$ cat src/rtl/instr_mem_pkg.sv
// instr_mem_pkg: shared types and constants for the loadable instruction memory.
package instr_mem_pkg;

  typedef enum logic [1:0] {
    IDLE = 2'd0,
    LOAD = 2'd1,
    RUN  = 2'd2,
    HALT = 2'd3
  } state_t;

  localparam logic [1:0] FLT_NONE     = 2'd0;
  localparam logic [1:0] FLT_MISALIGN = 2'd1;
  localparam logic [1:0] FLT_RANGE    = 2'd2;
  localparam logic [1:0] FLT_PARITY   = 2'd3;

  // Word returned on a faulting fetch; decode treats it as NOP/halt.
  localparam int unsigned NOP_WORD = 0;

endpackage

$ cat src/rtl/instr_mem_array.sv
// instr_mem_array: single-port synchronous RAM with registered read, no reset.
module instr_mem_array #(
  parameter int WIDTH = 16,
  parameter int DEPTH = 64,
  parameter int AW    = 6
) (
  input  logic             clk,
  input  logic             we,
  input  logic             re,
  input  logic [AW-1:0]    addr,
  input  logic [WIDTH-1:0] wdata,
  output logic [WIDTH-1:0] rdata
);

  logic [WIDTH-1:0] mem [DEPTH];

  // Write has the port when both are requested; rdata holds between reads.
  always_ff @(posedge clk) begin
    if (we)
      mem[addr] <= wdata;
    else if (re)
      rdata <= mem[addr];
  end

endmodule

$ cat src/rtl/instr_mem_ctrl.sv
// instr_mem_ctrl: loadable instruction memory with fetch handshake and fault halt.
// Optional build macro INSTR_MEM_PARITY_EN adds a stored even-parity bit per word.
//
// state | meaning
// IDLE  | no program; waiting for load_start
// LOAD  | accepting program words at index prog_len
// RUN   | serving fetches, one result per cycle
// HALT  | faulted; only load_start leaves
module instr_mem_ctrl
  import instr_mem_pkg::*;
#(
  parameter int DATA_W = 16,
  parameter int DEPTH  = 64,
  parameter int ADDR_W = 16
) (
  input  logic                       clk,
  input  logic                       reset,
  input  logic                       load_start,
  input  logic                       load_valid,
  input  logic [DATA_W-1:0]          load_data,
  input  logic                       load_done,
  output logic                       load_ready,
  input  logic                       fetch_req,
  input  logic [ADDR_W-1:0]          pc,
  output logic                       fetch_ready,
  output logic                       instr_valid,
  output logic [DATA_W-1:0]          instruction,
  output logic                       fault,
  output logic [1:0]                 fault_code,
  output logic [$clog2(DEPTH):0]     prog_len,
  output logic                       halted
);

  localparam int OFF_W = $clog2(DATA_W / 8);
  localparam int LEN_W = $clog2(DEPTH) + 1;
  localparam int AW    = (DEPTH > 1) ? $clog2(DEPTH) : 1;
  localparam int CMP_W = (ADDR_W > LEN_W) ? ADDR_W : LEN_W;
`ifdef INSTR_MEM_PARITY_EN
  localparam int MEM_W = DATA_W + 1;
`else
  localparam int MEM_W = DATA_W;
`endif

  state_t            state, state_nxt;
  logic [LEN_W-1:0]  prog_len_q;
  logic              fault_q;
  logic [1:0]        code_q;
  logic              valid_q;
  logic              zero_q;   // output word forced to NOP (reset or last fetch faulted)
  logic              rd_ok_q;  // rdata holds a fresh, check-passed read
  logic              wr_en, re, fetch_acc, par_err;
  logic [ADDR_W-1:0] idx;
  logic              misalign, out_range, full;
  logic [AW-1:0]     ram_addr;
  logic [MEM_W-1:0]  wdata, rdata;

  assign idx       = pc >> OFF_W;
  assign misalign  = |pc[OFF_W-1:0];
  assign out_range = CMP_W'(idx) >= CMP_W'(prog_len_q);
  assign full      = (prog_len_q == LEN_W'(DEPTH));
  assign re        = fetch_acc && !misalign && !out_range;
  assign ram_addr  = (state == LOAD) ? prog_len_q[AW-1:0] : idx[AW-1:0];

`ifdef INSTR_MEM_PARITY_EN
  assign wdata   = {^load_data, load_data};
  assign par_err = rd_ok_q && (^rdata);
`else
  assign wdata   = load_data;
  assign par_err = 1'b0;
`endif

  instr_mem_array #(.WIDTH(MEM_W), .DEPTH(DEPTH), .AW(AW)) u_array (
    .clk   (clk),
    .we    (wr_en),
    .re    (re),
    .addr  (ram_addr),
    .wdata (wdata),
    .rdata (rdata)
  );

  // State register.
  always_ff @(posedge clk or posedge reset) begin
    if (reset) state <= IDLE;
    else       state <= state_nxt;
  end

  // Next-state and handshake decode; load_start always wins over other events.
  always_comb begin
    state_nxt   = state;
    load_ready  = 1'b0;
    fetch_ready = 1'b0;
    halted      = 1'b0;
    wr_en       = 1'b0;
    fetch_acc   = 1'b0;
    case (state)
      IDLE: begin
        if (load_start) state_nxt = LOAD;
      end
      LOAD: begin
        load_ready = !full;
        wr_en      = load_valid && !full && !load_start;
        if (load_start)
          state_nxt = LOAD;
        else if (load_done)
          state_nxt = ((prog_len_q != '0) || wr_en) ? RUN : IDLE;
      end
      RUN: begin
        fetch_ready = !par_err;
        if (load_start)
          state_nxt = LOAD;
        else if (par_err)
          state_nxt = HALT;
        else if (fetch_req) begin
          fetch_acc = 1'b1;
          if (misalign || out_range) state_nxt = HALT;
        end
      end
      HALT: begin
        halted = 1'b1;
        if (load_start) state_nxt = LOAD;
      end
      default: state_nxt = IDLE;
    endcase
  end

  // Program length, sticky fault and fetch result registers.
  always_ff @(posedge clk or posedge reset) begin
    if (reset) begin
      prog_len_q <= '0;
      fault_q    <= 1'b0;
      code_q     <= FLT_NONE;
      valid_q    <= 1'b0;
      zero_q     <= 1'b1;
      rd_ok_q    <= 1'b0;
    end else begin
      valid_q <= fetch_acc;
      rd_ok_q <= re;
      if (fetch_acc)    zero_q <= !re;
      else if (par_err) zero_q <= 1'b1;
      if (load_start) begin
        prog_len_q <= '0;
        fault_q    <= 1'b0;
        code_q     <= FLT_NONE;
      end else begin
        if (wr_en) prog_len_q <= prog_len_q + LEN_W'(1);
        if (fetch_acc && misalign) begin
          fault_q <= 1'b1;
          code_q  <= FLT_MISALIGN;
        end else if (fetch_acc && out_range) begin
          fault_q <= 1'b1;
          code_q  <= FLT_RANGE;
        end else if (par_err && (state == RUN)) begin
          fault_q <= 1'b1;
          code_q  <= FLT_PARITY;
        end
      end
    end
  end

  // A parity error is only known once the word is read, so it is reported in the result cycle.
  assign instr_valid = valid_q;
  assign instruction = (zero_q || par_err) ? DATA_W'(NOP_WORD) : rdata[DATA_W-1:0];
  assign fault       = fault_q || par_err;
  assign fault_code  = par_err ? FLT_PARITY : code_q;
  assign prog_len    = prog_len_q;

endmodule
$ cat config.mk
export PLATFORM = ihp-sg13g2
export DESIGN_NAME = instr_mem_ctrl
export DESIGN_NICKNAME = d
export VERILOG_FILES = /design/src/rtl/instr_mem_pkg.sv /design/src/rtl/instr_mem_array.sv /design/src/rtl/instr_mem_ctrl.sv
export SDC_FILE = /design/constraint.sdc
export NUM_CORES = 1
export LEC_CHECK = 0
export BUFFER_PORTS_ARGS = -buffer_cell sg13g2_buf_4
export CAP_MARGIN = 10
export CORE_MARGIN = 25
export CORE_UTILIZATION = 45
export CTS_CLUSTER_DIAMETER = 50
export DETAILED_ROUTE_END_ITERATION = 8
export PLACE_DENSITY = 0.66
export SYNTH_ARGS = -nofsm -noshare
export SYNTH_HDL_FRONTEND = slang
export SYNTH_HIERARCHICAL = 1
export SYNTH_SLANG_ARGS = --single-unit
$ cat constraint.sdc
create_clock -name clk -period 2.05 [get_ports clk]
set_input_delay 0.41 -clock clk [delete_from_list [all_inputs] [get_ports clk]]
set_output_delay 0.41 -clock clk [all_outputs]
set_load 0.03 [all_outputs]
## Yosys cells after proc, flatten, opt, wreduce, memory -nomap -nowiden

Memories as Yosys holds them, arrays and structs flattened. A register that Yosys moved wholly into a read port is not among the register bits.
Cells that the tools add are included.

| storage, ports and cells | value |
|---|---|
| bits in latches | 0 |
| memory bits (read-only) | 0 |
| bits in writable memories | 1024 |
| bits of input ports | 38 |
| logic and storage cells | 66 |
| output and inout port bits | 30 |
| register bits | 14 |
| memories kept | 1 |

| cells by class | value |
|---|---|
| $mul | 0 |
| muxes and demuxes | 28 |
| div/mod/pow operators | 0 |
| equality and inequality tests | 8 |
| bitwise operators | 1 |
| shifts and indexed selects | 0 |
| reductions and logical operators | 20 |
| add/sub/neg operators | 1 |
| magnitude comparators | 1 |

Memory list:

| name | depth | bits a word | read ports | clocked after memory_dff | wr ports | line | text |
|---|---|---|---|---|---|---|---|
| u_array.mem | 64 | 16 | 1 | 1 | 1 | instr_mem_array.sv:15 | `logic [WIDTH-1:0] mem [DEPTH];` |

Operators with widths:

| operator | count |
|---|---|
| $mux W2 | 10 |
| $mux W16 | 1 |
| $ge A15 B7 Y1 | 1 |
| $mux W7 | 2 |
| $mux W1 | 13 |
| $ne A3 B3 Y1 const B | 3 |
| $add A7 B1 Y7 const B | 1 |
| $eq A7 B7 Y1 const B | 1 |
| $reduce_bool A7 Y1 | 1 |
| $logic_and A1 B1 Y1 | 6 |
| $mux W6 | 1 |
| $pmux W2 S3 | 1 |
| $logic_not A1 Y1 | 5 |
| $eq A2 B2 Y1 const B | 2 |
| $reduce_and A4 Y1 | 1 |
| $reduce_bool A3 Y1 | 1 |
| $eq A2 B1 Y1 const B | 1 |
| $logic_not A2 Y1 | 1 |
| $logic_or A1 B1 Y1 | 2 |
| $ne A2 B1 Y1 const B | 1 |
| $reduce_and A2 Y1 | 1 |
| $reduce_bool A2 Y1 | 1 |
| $reduce_or A2 Y1 | 1 |
| $not A1 Y1 | 1 |

## Longest topological paths before layout

Gate-level depths: netlist of run 1.

| depth | value |
|---|---|
| word-level depth | 9 |
| depth in mapped cells | 14 |
| mapped depth without buffers | 10 |

## Cells and area by module

Netlist of run 1, hierarchy kept.

By module, submodules not included:

| module | cells an instance | area an instance (um^2) | seq. area each (um^2) | instances |
|---|---|---|---|---|
| instr_mem_array | 3611 | 91170.1 | 50948.4 | 1 |
| instr_mem_ctrl | 134 | 1819.8 | 685.8 | 1 |

## Worst setup path after synthesis of run 1

No wires, ideal clock.

| timing | value |
|---|---|
| path kind | register to register |
| start | reg state[0] |
| end | reg u_array.rdata[13] (read register of u_array.mem) |
| data arrival time | 1.745 ns |
| required time | 1.922 ns |
| cell stages (with the launch flop) | 13 |
| slack | 0.177 ns |
| library setup time | 0.128 ns |
| buffers on the path | 4 |
| clock period less this slack | 1.873 ns |
| cell sequence | dfrbpq_1 -> nor2b_1 -> buf_1 -> nand2_1 -> o21ai_1 -> buf_16 -> buf_16 -> buf_4 -> mux2_1 -> mux4_1 -> o21ai_1 -> and4_1 -> a22oi_1 |

| on the way | value |
|---|---|
| elaborated cells between the ends (all ways) | 9 |
| those cells by class | 2 x eq/ne; 3 x mux; 1 x bitwise; 3 x reduce/logical |

RTL lines:

| item | line | text |
|---|---|---|
| from (decl) | instr_mem_ctrl.sv:44 | `state_t state, state_nxt;` |
| from (signal assigned) | instr_mem_ctrl.sv:84 | `else state <= state_nxt;` |
| $eq A2 B1 Y1 | instr_mem_ctrl.sv:62 | `assign ram_addr = (state == LOAD) ? prog_len_q[AW-1:0] : idx[AW-1:0];` |
| $mux W6 | instr_mem_ctrl.sv:62 |  |
| named net ram_addr[2] | instr_mem_ctrl.sv:54 | `logic [AW-1:0] ram_addr;` |
| to (decl) | instr_mem_array.sv:12 | `output logic [WIDTH-1:0] rdata` |

The timed path passes the listed nets, and every way through them passes these cells.
A chain may end at the register's enable or synchronous reset.

## Final worst setup path of run 1

| timing | value |
|---|---|
| start | reg state[0] |
| end | reg u_array.rdata[7] (read register of u_array.mem) |

The elaborated chain is that of the path after synthesis.

==> results of run 1 <==
-- what timing repair did --
item,in CTS,in global routing
setup endpoints to repair,471,780
setup buffers,28,79
pin swaps,51,101
resized for setup,116,217
-- registers in the layout (all words and copies together) (netlist names) --
| name | count |
|---|---|
| u_array/mem | 1024 |
| u_array/rdata | 16 |
| prog_len | 7 |
| code_q | 2 |
| state | 2 |
| fault_q | 1 |
| instr_valid | 1 |
| zero_q | 1 |
-- metal layers --
layer / vias up / part of all wire, % / track usage, %
Metal5: - / 0.11 / 0.0145
Metal4: 24 / 4.5 / 0.705
Metal3: 982 / 47 / 19.0
Metal2: 16500 / 48 / 24.7
Metal1: 17400 / - / -
-- tightest hold or removal path, delay by kind of cell --
kind            cells  cell delay [ns]
compound gates      1             0.06
simple gates        1             0.04
buf+inv             1             0.06
-- cells by family after synthesis --
logic type                count (synthesis)  share of synthesized area, %
AOI/OAI and AO/OA                       508                          5.95
DFF                                    1054                          55.5
and+or+nand+nor                         434                          4.25
muxes                                  1272                          26.5
other                                     1                       0.00780
buffers and inverters                   470                          7.70
xor gates and xnor gates                  6                        0.0937
-- worst paths after layout --
kind                                                  from                    endpoint  slack, ns  depth (start not counted)
worst max register to register        state[0]$_DFFE_PP0P_  u_array/rdata[7]$_DFFE_PP_      -0.16                         14
max in group asynchronous                            reset        state[1]$_DFFE_PP0P_       1.40                          3
min in group asynchronous                            reset       code_q[1]$_DFFE_PP0P_       0.34                          2
worst min-delay path                             load_done        state[1]$_DFFE_PP0P_       0.20                          3
worst max-delay path                  state[0]$_DFFE_PP0P_  u_array/rdata[7]$_DFFE_PP_      -0.16                         14
worst min register to register  u_array/rdata[9]$_DFFE_PP_  u_array/rdata[9]$_DFFE_PP_       0.30                          2
-- stage by stage --
step / area, um^2 / std cells / setup slack (ns)
3_5_place_dp: 107000 / 5320 / -0.395
5_1_grt: 122000 / 5737 / -0.192
6_report: 122000 / 5737 / -0.158
3_3_place_gp: 107000 / 5320 / -0.419
2_1_floorplan: 101000 / 4784 / 0.177
4_1_cts: 119000 / 5664 / -0.0762
-- power breakdown --
| part | internal [mW] | total, mW | switching, mW |
|---|---|---|---|
| Clock | 16.8 | 24.3 | 7.46 |
| Sequential | 30.2 | 30.8 | 0.606 |
| Combinational | 3.53 | 6.66 | 3.14 |
-- area by class of cell --
| class | count | area (um^2) |
|---|---|---|
| Clock buffer | 245 | 10700 |
| Clock inverter | 74 | 546 |
| Fill cell | 9648 | 82500 |
| Inverter | 37 | 259 |
| Multi-Input combinational cell | 2220 | 34600 |
| Sequential cell | 1054 | 51600 |
| Tie cell | 1040 | 7550 |
| Timing Repair Buffer | 1067 | 16500 |
-- cells in the final DEF (no fill, tap or decap), types with 47 or more instances in the layout --
master    synthesis  final
nor2_1           88     51
mux4_1           77     77
a22oi_1         189    189
nor2_2           16     53
nand2_1          54     47
dfrbpq_1       1054   1054
buf_2            38    172
buf_16           14    302
nand2b_1         79     77
inv_1            32     57
buf_1           122    379
a21oi_1          69     49
buf_8           145    275
mux2_1         1194   1191
buf_4           114    184
a221oi_1         91     91
tiehi             1   1040
nand3_1          47     47
o21ai_1         133    133
==> implementation parameters, run 1 <==
Parameter                              Value

Outcome
  Outcome    finished with violations
  Failing checks    fanout limit, setup timing

Power
  Cell leakage power    ~6300 nW
  Power consumption    61.8 mW
  Ratio of total power to cell area    508 mW/mm^2
  Worst vdd rail ir drop    17900 uV

Global route
  Gr ovfl total    0
  Largest net degree at the start of global routing    17
  Via count of the first global-routing pass    36700
  Global Route Usage Sum    between 10% and 20%
  Wire length of the first global-routing pass    314 mm
  Initial antenna violation count    2

Drt
  Total wirelength of the detailed-routed design    224 mm
  Total DRC errors in the routed layout    0
  Post-route antenna net violation count    0
  DRT iter0 DRCs    2214
  Vias per cell    6.09
  Average wire length per cell after detail routing    39.1 um
  Vias post-DR    35000
  1st-pass router iterations    5
  Wire length on Metal4    10.0 mm
  Wire length the detailed router placed on Metal2    108 mm
  Metal3 WL post-DR    106 mm

Setup path
  Count of buffer and inverter cells on the critical path    6
  Slowest cell on crit path    o21ai_1
  Top delay family on crit path    compound AO/OA/AOI/OAI gates
  Data required time at the worst endpoint    between 2 and 2.5 ns
  Largest stage delay on the critical path    0.36 ns
  Cells along the critical path    nor2b_2 > buf_8 > o21ai_1 > buf_8 > buf_4 > nor2b_2 > buf_8 > buf_16 > a221oi_1 > a21oi_2 > o21ai_1 > buf_4 > and3_1 > a22oi_1
  Largest fanout on the critical path    7
  Endpoint arrival time on the critical path    2.51 ns
  Critical path class    flop to flop
  Worst Setup End Kind    flop
  Kind of start point of the critical path    flop
  Crit path top cell by count    buf_8

Run
  Reported max-cap violation count    0

Timing
  Final-report hold violation count    0
  Final setup TNS    -0.401 ns
  Final Hold Slack    a little under 0.2 ns
  Minimum period implied by the final worst setup slack    2.21 ns
  Part of the cycle the worst path needs    108%
  Worst Slack Setup Final    -0.158 ns
  Final setup viols    7
  Fmax    0.453 GHz
  Pins over their slew limit    0
  Worst slew pin tran    approximately 0.44 ns
  RSZ-0062 raised after global routing    true
  Worst max-slew margin expressed relative to the limit    82.3%
  Number of max-fanout violations in the final report    1
  Final setup skew    0.0136 ns

Synthesis
  Dominant cell type by area after synthesis    dfrbpq_1
  Count of cell types in the netlist    39
  Dominant cell by count in the synthesized netlist    mux2_1
  Flip-flop and latch count after synthesis    1054
  Proportion of synthesized chip area in sequential cells    around 56%
  Most common library cells after synthesis    mux2_1 (1194), dfrbpq_1 (1054), a22oi_1 (189)
  Yosys top cell area share    between 50% and 60%
  Synth Cell Area    0.0930 mm^2
  Average cell area after synthesis    around 25 um^2
  Cell types occupying the most area after synthesis    dfrbpq_1 (56%), mux2_1 (23%), buf_8 (3.7%)
  Total number of yosys warnings    4
  Gate count after technology mapping    3745
  Prevailing post-synth register cell    dfrbpq_1

Cells and area
  Number of antenna cells inserted    0
  Nets    5672
  Layout-stage area growth over the synthesis result    30.9%
  Ratio of cells with drive above 1 in the final layout    19.3%
  Utilization after layout    59.6%

CTS
  Clk Latency, worst-skew pair    0.43 ns
  Post-CTS clock slew at the launch and capture registers of the worst setup and hold paths    0.02 ns
  Clock tree from TritonCTS    built
  Maximum number of buffers from clock root to sink    4
  # clock sinks    1054
  Number of hold buffers added after cts    0
  H-tree level count    5
  CTS Root Cell    buf_16
  Clock buffers created by TritonCTS    ~210

Floorplan
  Count of boundary I/O pins    68
  Number of well-tap cells placed    0
  Cell Rows    119
  Starting utilization of the core area    between 40% and 50%
  Core area    about 0.20 mm^2
  Vertical extent of the die    between 500 and 600 um
  Die area    0.255 mm^2
  Die X-Extent    505 um

Place
  Final RePlAce weighted congestion    0.523
  Dpl hpwl    169 mm
  Count of buffers inserted at the top-level ports    67

Worst hold path
  Classification of the worst-slack hold path    primary input to flop
(Power assumes the default switching activity.)
==> run 2, diff against run 1 <==
--- a/config.mk
+++ b/config.mk
@@ -11,7 +11,7 @@
 export CORE_UTILIZATION = 45
 export CTS_CLUSTER_DIAMETER = 50
 export DETAILED_ROUTE_END_ITERATION = 8
-export PLACE_DENSITY = 0.66
+export PLACE_DENSITY = 0.63
 export SYNTH_ARGS = -nofsm -noshare
 export SYNTH_HDL_FRONTEND = slang
 export SYNTH_HIERARCHICAL = 1
==> implementation parameters, run 2 (synthesis results as in run 1) <==
Parameter                              Value

Drt
  Total wirelength of the detailed-routed design    220 mm (-1.8%)
  Post-route antenna net violation count    0 (unchanged)
  DRT iter0 DRCs    2104 (-5.0%)
  1st-pass router iterations    5 (unchanged)
  Total DRC errors in the routed layout    0 (unchanged)
  Vias per cell    6.00 (-1.5%)
  Vias post-DR    34300 (-1.8%)
  Average wire length per cell after detail routing    38.5 um (-1.5%)

CTS
  CTS Root Cell    buf_16
  Clock tree from TritonCTS    built
  Maximum number of buffers from clock root to sink    4 (unchanged)
  Post-CTS clock slew at the launch and capture registers of the worst setup and hold paths    0.02 ns (about the same)
  H-tree level count    5 (unchanged)
  # clock sinks    1054 (unchanged)
  Number of hold buffers added after cts    0 (unchanged)
  Clock buffers created by TritonCTS    213 (-0.47%)
  Clk Latency, worst-skew pair    0.42 ns (about the same)

Cells and area
  Most common cell after layout, fill and taps aside    mux2_1
  Number of flip-flops under the largest register name    1024 (unchanged)
  Layout-stage area growth over the synthesis result    30.1%
  Leading cell types in the layout, fill and taps excluded    mux2_1 (1188), dfrbpq_1 (1048), tiehi (1040)
  Ratio of cells with drive above 1 in the final layout    18.6% (-0.71 points)
  Finished Layout Cells    5718 (-0.33%)
  Number of inserted filler cells in the final layout    9713 (+0.67%)
  Nets    5653 (-0.33%)
  Number of antenna cells inserted    0 (unchanged)
  Top register by number of flip-flops    u_array/mem

Setup path
  Kind of start point of the critical path    flop
  Endpoint arrival time on the critical path    2.37 ns (-0.14 ns)
  Data required time at the worst endpoint    2.33 ns (-0.02 ns)
  Largest fanout on the critical path    7 (unchanged)
  Critical path class    flop to flop
  Worst Setup End Kind    flop

Floorplan
  Number of well-tap cells placed    0 (unchanged)
  Cell Rows    119 (unchanged)
  Core area    0.204 mm^2 (unchanged)
  Starting utilization of the core area    45.5% (unchanged)
  Die area    0.255 mm^2 (unchanged)
  Die X-Extent    505 um (unchanged)
  Count of boundary I/O pins    68 (unchanged)
  Vertical extent of the die    505 um (unchanged)

Outcome
  Outcome    finished with violations
  Failing checks    fanout limit, setup timing

Timing
  Minimum period implied by the final worst setup slack    2.09 ns (-0.115 ns)
  RSZ-0062 raised after global routing    true
  Final setup viols    1 (-6)
  Worst max-slew margin expressed relative to the limit    85.6% (+3.3 points)
  Final setup skew    0.0143 ns (+0.000705 ns)
  Pins over their slew limit    0 (unchanged)
  Fmax    0.478 GHz (+5.5%)
  Part of the cycle the worst path needs    102% (-5.6 points)
  Final-report hold violation count    0 (unchanged)
  Number of max-fanout violations in the final report    1 (unchanged)
  Worst Slack Setup Final    -0.0425 ns (+0.115 ns)
  Worst slew pin tran    0.362 ns (-0.0827 ns)

Power
  Ratio of total power to cell area    509 mW/mm^2 (+0.35%)
  Power consumption    61.6 mW (-0.29%)
  Cell leakage power    6300 nW (+0.46%)
  Worst vdd rail ir drop    16300 uV (-9.0%)

Global route
  Largest net degree at the start of global routing    17 (unchanged)
  Gr ovfl total    0 (unchanged)
  Global Route Usage Sum    10.8% (-0.11 points)
  Initial antenna violation count    3 (+1)
  Via count of the first global-routing pass    36500 (-0.65%)
  Wire length of the first global-routing pass    310 mm (-1.2%)

Place
  Final RePlAce weighted congestion    0.523 (-0.15%)
  Count of buffers inserted at the top-level ports    67 (unchanged)
  Dpl hpwl    167 mm (-1.4%)
  Cell count after placement    5322 (+0.038%)

Worst hold path
  Classification of the worst-slack hold path    primary input to flop

Run
  Reported max-cap violation count    0 (unchanged)
[run 2: path summary, 6_finish.rpt]
kind | endpoint | depth (start not counted) | slack, ns | from
min reg2reg | u_array/rdata[13]$_DFFE_PP_ | 2 | 0.30 | u_array/rdata[13]$_DFFE_PP_
min | state[1]$_DFFE_PP0P_ | 3 | 0.20 | load_done
min in group asynchronous | state[0]$_DFFE_PP0P_ | 2 | 0.34 | reset
max | u_array/rdata[4]$_DFFE_PP_ | 14 | -0.04 | state[0]$_DFFE_PP0P_
max reg2reg | u_array/rdata[4]$_DFFE_PP_ | 14 | -0.04 | state[0]$_DFFE_PP0P_
max in group asynchronous | state[1]$_DFFE_PP0P_ | 3 | 1.40 | reset
[run 2: per-stage QoR]
step	hold WS [ns]	TNS (ns)	area [um^2]	setup slack, ns	util (%)
3_5_place_dp	0.289	-37.61	107000	-0.300	52.3
4_1_cts	0.0692	-1.05	119000	-0.0760	58.1
5_1_grt	0.0874	-10.34	121000	-0.130	59.2
2_1_floorplan	0.273	0	101000	0.177	-
3_3_place_gp	0.289	-48.45	107000	-0.331	52.3
6_report	0.199	-0.0425	121000	-0.0425	59.2
[run 2: repair_timing]
action | 4_1_cts | 5_1_grt
setup buffers | 29 | 56
setup endpoints to repair | 238 | 732
cloned | 0 | 0
resized for setup | 59 | 222
pin swaps | 29 | 80
[run 2: power breakdown]
part	internal (mW)	switching (mW)	total, mW
Sequential	30.2	0.582	30.8
Combinational	3.39	3.05	6.43
Clock	17.0	7.43	24.4
[run 2: layout make-up]
| cell class | instances | area, um^2 | share of cell area, % |
|---|---|---|---|
| inverter | 37 | 221 | 0.183 |
| clock inverter | 68 | 468 | 0.387 |
| multi-input combinational | 2220 | 34500 | 28.5 |
| timing repair buffer | 1049 | 15800 | 13.0 |
| sequential | 1054 | 51600 | 42.7 |
| tie | 1040 | 7550 | 6.24 |
| clock buffer | 250 | 10800 | 8.91 |
[run 2: per-layer routing]
layer	track usage, %	routed length (um)
Metal2	24.1	106000
Metal5	0.0539	645
Metal3	19.1	105000
Metal4	0.580	7770
[run 2: worst max-delay path: stages, from the launching register on]
cell	delay, ns
dfrbpq_2	0.18
nor2b_2	0.11
buf_8	0.09
nand2_1	0.05
o21ai_1	0.07
buf_8	0.13
buf_2	0.16
or2_2	0.18
nor2_1	0.08
buf_4	0.10
a22oi_1	0.09
nand3_1	0.23
buf_4	0.14
a221oi_1	0.22
a22oi_1	0.10
